==> config.mk <==
export PLATFORM = asap7
export DESIGN_NAME = fetch_group_gen
export DESIGN_NICKNAME = d
export VERILOG_FILES = /design/src/rtl/fetch_group_gen.sv
export SDC_FILE = /design/constraint.sdc
export NUM_CORES = 1
export LEC_CHECK = 0
export BUFFER_PORTS_ARGS = -buffer_cell BUFx2_ASAP7_75t_R
export CAP_MARGIN = 10
export CORE_ASPECT_RATIO = 0.8
export CORE_MARGIN = 1.5
export CORE_UTILIZATION = 51
export CORNER = BC
export DETAILED_ROUTE_END_ITERATION = 6
export PLACE_DENSITY = 0.79
export SYNTH_ARGS = -nofsm -noshare
export SYNTH_HDL_FRONTEND = slang
export SYNTH_SLANG_ARGS = --single-unit
==> constraint.sdc <==
# times in ps, capacitances in fF
create_clock -name clk_i -period 270 [get_ports clk_i]
set_input_delay 13.5 -clock clk_i [delete_from_list [all_inputs] [get_ports clk_i]]
set_output_delay 13.5 -clock clk_i [all_outputs]
set_load 1 [all_outputs]
==> src/rtl/fetch_group_gen.sv <==
// -----------------------------------------------------------------------------
// config_pkg
//   Global configuration record shared by the front-end blocks.
//
// fetch_group_gen
//   Instruction fetch controller placed directly in front of the instruction
//   buffer. It holds the fetch PC and sends one group-aligned request at a time
//   to the I-cache. It registers each response and presents it downstream as
//   one fetch group on a valid/ready interface. A backend redirect replaces the
//   fetch PC. A response that was already in flight when the redirect arrived
//   is dropped and never reaches the fe_* outputs.
//
// Ports
//   clk_i, rst_ni        clock, asynchronous active-low reset
//   redirect_valid_i/pc  backend redirect / flush request and its target
//   icache_req_*         aligned fetch request (valid/ready handshake)
//   icache_rsp_*         in-order response, one per accepted request
//   fe_valid_o/ready_i   fetch group handshake to the instruction buffer
//   fe_instrs_o          group instructions, slot 0 at fe_pc_o
//   fe_pc_o              group-aligned PC of slot 0
//   fe_slot_valid_o      per-slot valid (slots before the entry PC are masked)
//   fe_pred_npc_o        per-slot sequential next PC
// -----------------------------------------------------------------------------
package config_pkg;

  typedef struct packed {
    int unsigned INSTR_PER_FETCH;
    int unsigned ILEN;
    int unsigned PLEN;
  } cfg_t;

  localparam cfg_t EmptyCfg = '{INSTR_PER_FETCH: 32'd4, ILEN: 32'd32, PLEN: 32'd32};

endpackage

module fetch_group_gen #(
  parameter config_pkg::cfg_t           Cfg      = config_pkg::EmptyCfg,
  parameter logic [Cfg.PLEN-1:0]        RESET_PC = 'h8000_0000
) (
  input  logic                                        clk_i,
  input  logic                                        rst_ni,
  input  logic                                        redirect_valid_i,
  input  logic [Cfg.PLEN-1:0]                         redirect_pc_i,
  output logic                                        icache_req_valid_o,
  input  logic                                        icache_req_ready_i,
  output logic [Cfg.PLEN-1:0]                         icache_req_addr_o,
  input  logic                                        icache_rsp_valid_i,
  input  logic [Cfg.INSTR_PER_FETCH*Cfg.ILEN-1:0]     icache_rsp_data_i,
  output logic                                        fe_valid_o,
  input  logic                                        fe_ready_i,
  output logic [Cfg.INSTR_PER_FETCH*Cfg.ILEN-1:0]     fe_instrs_o,
  output logic [Cfg.PLEN-1:0]                         fe_pc_o,
  output logic [Cfg.INSTR_PER_FETCH-1:0]              fe_slot_valid_o,
  output logic [Cfg.INSTR_PER_FETCH*Cfg.PLEN-1:0]     fe_pred_npc_o
);

  localparam int unsigned FW          = Cfg.INSTR_PER_FETCH;
  localparam int unsigned ILEN        = Cfg.ILEN;
  localparam int unsigned PLEN        = Cfg.PLEN;
  localparam int unsigned IBYTES      = ILEN / 8;
  localparam int unsigned GROUP_BYTES = FW * ILEN / 8;
  localparam int unsigned LOG_IB      = $clog2(IBYTES);

  localparam logic [PLEN-1:0] GB_MASK = PLEN'(GROUP_BYTES - 1);
  localparam logic [PLEN-1:0] GB_STEP = PLEN'(GROUP_BYTES);

  if ((GROUP_BYTES == 0) || ((GROUP_BYTES & (GROUP_BYTES - 1)) != 0)) begin : g_bad_cfg
    $fatal(1, "fetch_group_gen: GROUP_BYTES must be a power of two");
  end

  typedef enum logic [2:0] {
    S_IDLE,
    S_REQ,
    S_WAIT,
    S_OUT,
    S_DRAIN
  } state_e;

  state_e            state_q, state_d;
  logic [PLEN-1:0]   fetch_pc_q;
  logic [PLEN-1:0]   aligned_pc;
  logic [PLEN-1:0]   slot_off;
  logic              redirect_act;
  logic              req_fire;
  logic              fe_fire;
  logic              capture;
  logic [FW-1:0]     slot_valid_d;
  logic [FW*PLEN-1:0] pred_npc_d;

  assign aligned_pc = fetch_pc_q & ~GB_MASK;
  // Index of the instruction slot that the fetch PC points into.
  assign slot_off   = (fetch_pc_q & GB_MASK) >> LOG_IB;

  // The post-reset cycle ignores redirects. In every other state a redirect
  // overrides all other activity.
  assign redirect_act = redirect_valid_i && (state_q != S_IDLE);
  assign req_fire     = icache_req_valid_o && icache_req_ready_i;
  assign fe_fire      = fe_valid_o && fe_ready_i;
  assign capture      = (state_q == S_WAIT) && icache_rsp_valid_i && !redirect_act;

  // The request address is zero outside S_REQ. This keeps it quiet while
  // reset is asserted.
  assign icache_req_addr_o = (state_q == S_REQ) ? aligned_pc : '0;

  // NOTE: state registers use non-blocking assignments so every flop samples
  // the values from before the clock edge, whatever order the blocks are in.
  always_ff @(posedge clk_i or negedge rst_ni) begin
    if (!rst_ni) begin
      state_q <= S_IDLE;
    end else begin
      state_q <= state_d;
    end
  end

  // NOTE: every output of this block gets a default first. Without it, a path
  // through the case that leaves a signal unassigned would infer a latch.
  always_comb begin
    state_d            = state_q;
    icache_req_valid_o = 1'b0;
    fe_valid_o         = 1'b0;

    unique case (state_q)
      S_IDLE: begin
        state_d = S_REQ;
      end

      S_REQ: begin
        icache_req_valid_o = 1'b1;
        if (redirect_act) begin
          // A request accepted in this cycle is already stale. Its response
          // must be drained.
          state_d = req_fire ? S_DRAIN : S_REQ;
        end else if (req_fire) begin
          state_d = S_WAIT;
        end
      end

      S_WAIT: begin
        if (redirect_act) begin
          state_d = icache_rsp_valid_i ? S_REQ : S_DRAIN;
        end else if (icache_rsp_valid_i) begin
          state_d = S_OUT;
        end
      end

      S_OUT: begin
        fe_valid_o = !redirect_act;
        if (redirect_act || fe_ready_i) begin
          state_d = S_REQ;
        end
      end

      S_DRAIN: begin
        if (icache_rsp_valid_i) begin
          state_d = S_REQ;
        end
      end

      default: begin
        state_d = S_IDLE;
      end
    endcase
  end

  always_ff @(posedge clk_i or negedge rst_ni) begin
    if (!rst_ni) begin
      fetch_pc_q <= RESET_PC;
    end else if (redirect_act) begin
      fetch_pc_q <= redirect_pc_i;
    end else if (fe_fire) begin
      // Sequential advance. Wraps modulo 2^PLEN by construction.
      fetch_pc_q <= aligned_pc + GB_STEP;
    end
  end

  // Slot mask and sequential next-PC prediction for the group being captured.
  always_comb begin
    slot_valid_d = '0;
    pred_npc_d   = '0;
    for (int unsigned i = 0; i < FW; i++) begin
      slot_valid_d[i]             = (PLEN'(i) >= slot_off);
      pred_npc_d[i*PLEN +: PLEN]  = aligned_pc + PLEN'((i + 1) * IBYTES);
    end
  end

  // NOTE: the group registers are wide data storage, but they are reset
  // anyway. The fe_* outputs must then read zero during reset and stay
  // deterministic until the first group is captured.
  always_ff @(posedge clk_i or negedge rst_ni) begin
    if (!rst_ni) begin
      fe_instrs_o     <= '0;
      fe_pc_o         <= '0;
      fe_slot_valid_o <= '0;
      fe_pred_npc_o   <= '0;
    end else if (capture) begin
      fe_instrs_o     <= icache_rsp_data_i;
      fe_pc_o         <= aligned_pc;
      fe_slot_valid_o <= slot_valid_d;
      fe_pred_npc_o   <= pred_npc_d;
    end
  end

`ifndef SYNTHESIS
  // At most one request is outstanding, so a response can only be legal while
  // the controller is waiting for one or draining one.
  rsp_in_window_a : assert property (@(posedge clk_i) disable iff (!rst_ni)
    icache_rsp_valid_i |-> (state_q == S_WAIT || state_q == S_DRAIN));
`endif

endmodule

==> flow_metrics.tcl, run 1 <==
set metrics [dict create \
    status "complete, but fails checks" \
    violations "setup timing" \
    setup_violations 24 \
    dr.max_layer_used "M7" \
    cts_root_buffer "BUFx4" \
    ys_seq_area_share_pct 51.7 \
    num_antenna_cells 0 \
    routed-wl-m3_um 3270 \
    worstHoldStart "icache_rsp_data_i[16]" \
    final_cells 2576 \
    whs_endpoint "fe_instrs_o[16]" \
    dr.pass1.iters 6 \
    drive_gt1_share_pct 57.3 \
    drc 0 \
    crit_type "reg2reg" \
    clock-sinks 221 \
    grt_pass1_wl_um 8170 \
    start_util_pct 52.1 \
    synth_top_cell_by_area "DFFASRHQNx1" \
    layout.area.seq_um2 83.8 \
    r2r-start "state_q[1]" \
    dp_cells 1896 \
    synth.area.top_cells "DFFASRHQNx1 52%, AO21x1 9.2%, BUFx2 8.1%" \
    grt_overflow 0 \
    core_area_um2 311 \
    powerDensity_nw_per_um2 26000 \
    worstSetupEndpointType "flip-flop" \
    hold_class "in2reg" \
    grt_use_total_pct 14.6 \
    grt_pass1_vias 14260 \
    vias 17340 \
    yosysWarnings 1 \
    synth_top_area_share_pct 51.7 \
    rrSetupSlack_ps -10 \
    routed_wl_um 6440 \
    clockBufferDepth 3 \
    synth_area_per_cell_um2 0.134 \
    syn-instance-count 1207 \
    synthToLayoutAreaGrowth_pct 57.0 \
    htree_num_levels 1 \
    gp_congestion 0.568 \
    die_area_um2 434 \
    grt_max_degree 62 \
    worst_pin_slew_ps 172 \
    multi_input_area_um2 55.0 \
    viasPerCell 6.73 \
    maxCapViolations 0 \
    numCtsBuffers 26 \
    port_buffers 469 \
    setup_slack_ps -9.76 \
    hold_violations 0 \
    utilization_pct 81.7 \
    max_freq_mhz 3570 \
    first_iter_violations 427 \
    dp_hpwl_um 3490 \
    layout_commonest_cell "BUFx2" \
    crit_path_start_kind "flip-flop" \
    dieWidth_um 22.9 \
    clock_latency_ps 74 \
    skew_ps 6.24 \
    cts_tree "done" \
    nets 2610 \
    final.fill_count 1070 \
    max-vdd-ir-drop_v 0.00871 \
    crit_arrival_ps 337 \
    slew_viol_final 0 \
    synth_seq_cells 221 \
    period_needed_ps 280 \
    clk_pin_slew_worst_paths_ps 13 \
    min_delay_path_depth 6 \
    synth.distinct_cells 35 \
    rsz0062_at_grt "no" \
    reg2reg_to "fe_instrs_o[49]" \
    routedWlPerCell_um 2.50 \
    wl_m2_um 1660 \
    finalCritPeriodShare_pct 104 \
    maxSlewHeadroom_pct 46.3 \
    p_leak_uw 0.133 \
    routed-wl-m4_um 1090 \
    top_level_ports 492 \
    ant_nets 0 \
    reg2reg_depth 8 \
    critPathMaxFanout 60 \
    rows 58 \
    required_ps 327 \
    mostFrequentLayoutCells "1110 x BUFx2, 221 x DFFASRHQNx1, 221 x TIEHIx1, 219 x INVx1, 170 x AO21x1" \
    syn_area_um2 162 \
    die_y_um 18.9 \
]
[registers in the layout (all words and copies together) (netlist names)]
name             cells
fe_pc_o             27
state_q              3
fe_instrs_o        128
fe_slot_valid_o      3
fe_pred_npc_o       30
fetch_pc_q          30
[final cells by class]
type | instances | share of cell area, %
tie | 241 | 4.14
timing repair buffer | 1154 | 33.6
clock buffer | 42 | 2.40
tap | 116 | 1.33
inverter | 219 | 3.77
clock inverter | 2 | 0.155
sequential | 221 | 32.9
multi-input combinational | 581 | 21.6
[where the power goes]
part / leakage (µW) / total, µW / internal (µW) / switching [µW]
clock network: 0.00522 / 1030 / 563 / 463
registers: 0.0244 / 2140 / 1860 / 285
logic: 0.104 / 3450 / 1790 / 1660
[metal layers]
metal	track usage, %	up-vias
M1	-	5893
M6	0	2
M2	29.4	8801
M5	5.41	4
M4	6.67	438
M3	30.4	2202
M7	0	-
[Yosys cell counts]
library cell and count:
OR4x2 1, XNOR2x2 3, NOR3x1 2, AO21x1 170
TIEHIx1 1, AO21x2 1, OR4x1 14, BUFx3 3
OA222x2 2, BUFx6f 2, OAI22x1 4, XOR2x2 2
BUFx2 179, AND2x2 138, NOR2x1 54, OR3x2 1
OR5x1 6, OA211x2 8, AND4x1 3, AO32x1 10
TIELOx1 1, AO221x1 7, AOI221x1 1, OA21x2 40
OR3x1 17, INVx1 219, AOI21x1 10, NAND2x1 41
AO22x1 7, DFFASRHQNx1 221, OAI21x1 12, OA33x2 1
OR2x2 10, AND3x1 15, AO222x2 1
[timing repair]
| action | CTS | global route |
|---|---|---|
| setup buffers | 2 | 2 |
| resized for setup | 1 | 0 |
| endpoints found under the hold margin | 205 | 78 |
| setup endpoints to repair | 24 | 6 |
| hold buffers | 390 | 242 |
[critical path, stage by stage (launching register included)]
cell	delay (ps)
DFFASRHQNx1	44
BUFx3	23
NOR2x1	15
AND4x2	34
BUFx6f	21
AND2x2	32
BUFx2	14
AO21x1	12
BUFx2	14
[kinds of logic after synthesis]
logic type                Yosys count  share of synthesized area, %
and+or+nand+nor                   302                          16.7
AOI/OAI and AO/OA                 274                          16.7
other                               2                        0.0540
DFF                               221                          51.7
buffers and inverters             403                          14.3
xor gates and xnor gates            5                         0.495
[how the worst max path moves through the flow]
stage	startpoint	to	slack, ps
6_report	state_q[1]	fe_instrs_o[49]	-10
5_1_grt	state_q[1]	fe_instrs_o[49]	0.02
4_1_cts	state_q[0]	icache_req_addr_o[17]	8
3_5_place_dp	fetch_pc_q[15]	fe_pred_npc_o[126]	30
3_3_place_gp	fetch_pc_q[15]	fe_pred_npc_o[126]	33
2_1_floorplan	fetch_pc_q[8]	fetch_pc_q[21]	31
[stage by stage]
step | instance area (µm²) | power (µW) | worst slack, ps | hold WS, ps | TNS, ps
after global placement | 201 | 4870 | 33.4 | 29.0 | 0
after global routing | 254 | 6780 | 0.0235 | -0.180 | 0
after CTS | 236 | 6250 | 8.26 | -36.5 | 0
final | 254 | 6620 | -9.76 | 2.88 | -143
after floorplan | 172 | 3950 | 31.5 | -12.3 | 0
after detailed placement | 201 | 4910 | 30.4 | 29.0 | 0
(Power assumes the default switching activity.)
==> inputs of run 2 (changes only) <==
- clock period: 270 -> 320 ps (I/O delays scaled with it)
==> run 2 against run 1 <==
  * The flow now finishes without violations
  * Via count fell by 5.8%
  * Sequential cell count did not move
  * Global-route usage rose by 0.23 points
  * Die area did not move
  * First-iteration DRC count fell by 9.4%
  * Design area fell by 4.3%
  * Clock skew fell by 0.37 ps
==> flow_metrics.tcl, run 2 (synthesis results as in run 1) <==
set metrics [dict create \
    drive_gt1_share_pct 54.6 \
    cp_top_family "buffers and inverters" \
    routedWlPerCell_um 2.45 \
    period_needed_ps 294 \
    grt_use_total_pct 14.9 \
    clkPwrFrac_pct 16.8 \
    setup_violations 0 \
    finalCritPeriodShare_pct 91.8 \
    die_y_um 18.9 \
    synthToLayoutAreaGrowth_pct 50.3 \
    clk_pin_slew_worst_paths_ps 13 \
    p_leak_uw 0.125 \
    port_buffers 469 \
    top_level_ports 492 \
    cts_setup_buffers 0 \
    r2r-start "fetch_pc_q[8]" \
    maxCapViolations 0 \
    die_area_um2 434 \
    viasPerCell 6.72 \
    grt_pass1_vias 14349 \
    maxSlewHeadroom_pct 29.9 \
    seq_power_share_pct 35.9 \
    max_stage_delay_ps 59 \
    first_iter_violations 387 \
    dp_hpwl_um 3430 \
    hold_class "in2reg" \
    rows 58 \
    worstHoldStart "icache_rsp_data_i[0]" \
    internal_power_uw 3330 \
    grt_overflow 0 \
    min_delay_path_depth 6 \
    skew_ps 5.87 \
    clock_latency_ps 72 \
    critPathMaxFanout 15 \
    gp_congestion 0.575 \
    largest_register_ffs 128 \
    num_antenna_cells 0 \
    dieWidth_um 22.9 \
    grt_max_degree 71 \
    numCtsBuffers 25 \
    whs_endpoint "fe_instrs_o[0]" \
    cts_resized 0 \
    critPathSlowestCell "DFFASRHQNx1" \
    mostFrequentLayoutCells "993 x BUFx2, 221 x DFFASRHQNx1, 221 x TIEHIx1, 219 x INVx1, 170 x AO21x1" \
    largest_register "fe_instrs_o" \
    layout_commonest_cell "BUFx2" \
    slew_viol_final 0 \
    core_area_um2 311 \
    dr.pass1.iters 4 \
    routed_wl_um 5950 \
    rsz0062_at_grt "no" \
    swShare_pct 36.3 \
    crit_chain "INVx1 -> OR3x1 -> BUFx3 -> NOR2x1 -> BUFx2" \
    crit_path_start_kind "flip-flop" \
    drc 0 \
    vias 16342 \
    cts_tree "done" \
    max-vdd-ir-drop_v 0.00662 \
    final.fill_count 1207 \
    hold_violations 0 \
    grt_pass1_wl_um 8300 \
    crit_arrival_ps 278 \
    reg2reg_to "fetch_pc_q[28]" \
    rrSetupSlack_ps 41 \
    max_freq_mhz 3400 \
    fin_tns_setup_ps 0 \
    ant_nets 0 \
    clock-sinks 221 \
    critical_path_buf_inv_count 3 \
    clockBufferDepth 3 \
    cts_root_buffer "BUFx4" \
    nets 2466 \
    reg2reg_depth 6 \
    htree_num_levels 1 \
    power_frac_comb_pct 47.3 \
    worst_pin_slew_ps 224 \
    powerDensity_nw_per_um2 21500 \
    whs_ps 4.32 \
    required_ps 304 \
    start_util_pct 52.1 \
    crit_type "reg2out" \
    top_regs "fe_instrs_o (128), fe_pred_npc_o (30), fetch_pc_q (30)" \
    status "finished clean" \
    worstSetupEndpointType "primary output" \
    switchingPower_uw 1900 \
]
## run 2: worst reg2reg max path, delay by kind of cell (launching register included)
family	cells	stage delay (ps)
compound gates	1	28
buf+inv	1	14
flops	1	61
simple gates	4	171
## run 2: area by class of cell
cell class	instances	area [µm²]	share of cell area, %
clock buffers	43	6.36	2.61
clock inverters	1	0.0729	0.0299
inverters	219	9.58	3.94
multi-input cells	581	55.0	22.6
flip-flops and latches	221	83.8	34.4
well taps	116	3.38	1.39
tie cells	241	10.5	4.33
repair buffers	1011	74.7	30.7
## run 2: through the flow
| stage | cell area, µm² | setup slack, ps | cells | total power [µW] | util [%] |
|---|---|---|---|---|---|
| finish | 243 | 26.2 | 2433 | 5240 | 78.2 |
| global route | 243 | 16.5 | 2433 | 5380 | 78.2 |
| CTS | 234 | 28.8 | 2306 | 5080 | 75.2 |
| detailed placement | 200 | 60.3 | 1875 | 4090 | 64.1 |
| global placement | 200 | 63.4 | 1875 | 4060 | 64.1 |
| floorplan | 172 | 81.5 | 1446 | 3340 | - |
## run 2: power groups by stage
stage          logic (µW)  clock network [µW]  registers [µW]
2_1_floorplan        1570                   0            1760
3_3_place_gp         2190                   0            1870
3_5_place_dp         2210                   0            1880
4_1_cts              2360                 865            1850
5_1_grt              2570                 910            1900
6_report             2480                 880            1880
## run 2: routing by layer
layer / up-vias / wire length (µm) / share of wire (%) / global-route usage [%]
M1: 5606 / - / - / -
M2: 8373 / 1570 / 26 / 30.3
M3: 1967 / 3010 / 51 / 30.8
M4: 394 / 999 / 17 / 6.54
M5: 2 / 367 / 6.2 / 5.33
M6: 0 / 0 / 0 / 0
M7: - / 0 / 0 / 0
## run 2: worst max path at each step
stage	startpoint	to	slack (ps)	depth (start not counted)
finish	state_q[2]	icache_req_addr_o[20]	26	5
detailed placement	fetch_pc_q[8]	fe_pred_npc_o[123]	60	5
CTS	state_q[2]	icache_req_addr_o[20]	29	5
global route	state_q[2]	icache_req_addr_o[20]	17	5
floorplan	fetch_pc_q[8]	fetch_pc_q[21]	81	6
global placement	fetch_pc_q[8]	fetch_pc_q[28]	63	5
## run 2: what timing repair did
| action | in CTS | in global routing |
|---|---|---|
| hold endpoints to repair | 226 | 114 |
| setup endpoints to repair | 0 | 0 |
| hold buffers | 387 | 127 |
==> inputs of run 3 (changes only) <==
- ABC_AREA: default -> 1
- PLACE_DENSITY: 0.79 -> 0.78
==> run 3 against run 2 <==
  * Final cell count grew 11%
  * Maximum frequency shrank 2.6%
  * Largest power group unchanged
  * Clock-buffer cell count is the same
==> flow_metrics.tcl, run 3 <==
set metrics [dict create \
    status "finished clean" \
    powerDensity_nw_per_um2 26800 \
    first_iter_violations 460 \
    syn-instance-count 1246 \
    final_cell_area_um2 265 \
    place_area_um2 205 \
    ant_nets 0 \
    htree_num_levels 1 \
    synth_seq_cells 221 \
    synth.distinct_cells 33 \
    slew_viol_final 0 \
    critPathSlowestCell "DFFASRHQNx1" \
    max_stage_delay_ps 53 \
    dp_hpwl_um 3560 \
    cts_resized 0 \
    rows 59 \
    synth.area.top_cells "DFFASRHQNx1 50%, NOR2x1 12%, AO21x1 9.0%" \
    final.fill_count 1205 \
    crit_arrival_ps 363 \
    core_area_um2 321 \
    maxCapViolations 0 \
    hold_class "in2reg" \
    drive_gt1_share_pct 51.9 \
    dr.pass1.iters 4 \
    grt_use_total_pct 14.2 \
    setup_violations 0 \
    cts_setup_buffers 0 \
    synthToLayoutAreaGrowth_pct 59.2 \
    port_buffers 469 \
    grt_max_degree 86 \
    synth_area_per_cell_um2 0.134 \
    layout.area.seq_um2 83.8 \
    whs_ps 2.37 \
    crit_path_start_kind "flip-flop" \
    synth_top_cell_by_area "DFFASRHQNx1" \
    gp_congestion 0.592 \
    clock_latency_ps 74 \
    cts-hold-fix-buffers 395 \
    fin_tns_setup_ps 0 \
    routedWlPerCell_um 2.58 \
    yosysWarnings 1 \
    multi_input_area_um2 59.9 \
    synth_ff_type "DFFASRHQNx1" \
    max_freq_mhz 3320 \
    yosys-top-cells-count "231 x INVx1, 223 x NOR2x1, 221 x DFFASRHQNx1" \
    start_util_pct 51.9 \
    cts_root_buffer "BUFx4" \
    critPathMaxFanout 70 \
    cp_top_family "simple AND/OR/NAND/NOR gates" \
    maxSlewHeadroom_pct 46.5 \
    final_cells 2700 \
    die_y_um 19.2 \
    max-vdd-ir-drop_v 0.0108 \
    syn_area_um2 166 \
    async_flop_share_pct 100 \
    crit_chain "INVx2 -> AND3x4 -> NAND2x2 -> NOR2x2 -> BUFx24 -> NOR2x1 -> AO21x1 -> BUFx2" \
    ys_seq_area_share_pct 50.3 \
    numCtsBuffers 25 \
    nets 2730 \
    largest_register_ffs 128 \
    worstSetupEndpointType "flip-flop" \
    drc 0 \
    mostFrequentLayoutCells "1206 x BUFx2, 231 x INVx1, 223 x NOR2x1, 221 x DFFASRHQNx1, 221 x TIEHIx1" \
    layout_commonest_cell "BUFx2" \
    routed_wl_um 6970 \
    p_total_uw 7110 \
    clock-sinks 221 \
    rsz0062_at_grt "no" \
    required_ps 381 \
    clockBufferDepth 3 \
    grt_pass1_wl_um 7940 \
    largest_register "fe_instrs_o" \
    worst_pin_slew_ps 171 \
    vias 17624 \
    top_regs "fe_instrs_o (128), fe_pred_npc_o (30), fetch_pc_q (30)" \
    hold_violations 0 \
    grt_overflow 0 \
    yosysMostFrequentCell "INVx1" \
    viasPerCell 6.53 \
    grt_pass1_vias 14141 \
    clk_pin_slew_worst_paths_ps 14 \
    crit_type "reg2reg" \
    cts_tree "done" \
    die_area_um2 444 \
    num_antenna_cells 0 \
    dieWidth_um 23.2 \
    synth_top_area_share_pct 50.3 \
    top_level_ports 492 \
    p_leak_uw 0.131 \
    critical_path_buf_inv_count 3 \
    dp_cells 1927 \
    period_needed_ps 302 \
    finalCritPeriodShare_pct 94.2 \
    skew_ps 5.44 \
]
## run 3: logic make-up after synthesis
| group | synth area share [%] |
|---|---|
| buf+inv | 13.6 |
| simple gates | 18.9 |
| compound gates | 15.5 |
| flops | 50.3 |
| xor+xnor | 1.64 |
| other cells | 0.0526 |
## run 3: per-stage QoR
| step | setup slack (ps) | util (%) |
|---|---|---|
| floorplan | 125 | - |
| global placement | 69.5 | 64.0 |
| detailed placement | 66.7 | 64.0 |
| CTS | 37.7 | 75.0 |
| global route | 17.7 | 82.6 |
| finish | 18.5 | 82.6 |
## run 3: layout make-up
class | instances | share of cell area (%)
clock buffers | 43 | 2.44
well taps | 118 | 1.30
flip-flops and latches | 221 | 31.6
clock inverters | 2 | 0.0550
multi-input cells | 628 | 22.6
inverters | 236 | 3.93
tie cells | 241 | 3.98
repair buffers | 1211 | 34.1
## run 3: routing by layer
layer  share of wire (%)  wire length, µm  GRT usage (%)  vias up
M7                  0.30               21              0        -
M6                 0.043                3              0        8
M5                   9.9              688           6.85        8
M4                    15             1070           6.87      520
M3                    50             3460           28.4     2140
M2                    25             1730           27.8     8909
M1                     -                -              -     6039
## run 3: worst paths after layout
path | end | depth (start not counted) | from | slack (ps)
worst max-delay path | fe_instrs_o[21] | 8 | state_q[1] | 18
worst min-delay path | state_q[0] | 7 | icache_req_ready_i | 2
worst max register to register | fe_instrs_o[21] | 8 | state_q[1] | 18
worst min register to register | fe_pred_npc_o[67] | 1 | fe_pred_npc_o[67] | 40
max in group asynchronous | fe_instrs_o[53] | 7 | rst_ni | 219
min in group asynchronous | fetch_pc_q[31] | 6 | rst_ni | 9
## run 3: power breakdown
part | switching, µW | internal, µW
sequential | 527 | 1860
combinational | 1770 | 2040
clock | 405 | 508
total | 2710 | 4400
## run 3: worst register-to-register path, delay by kind of cell, from the launching register on
family / cells / stage delay (ps)
buffers and inverters: 3 / 85
and+or+nand+nor: 4 / 135
DFF: 1 / 53
AOI/OAI and AO/OA: 1 / 17
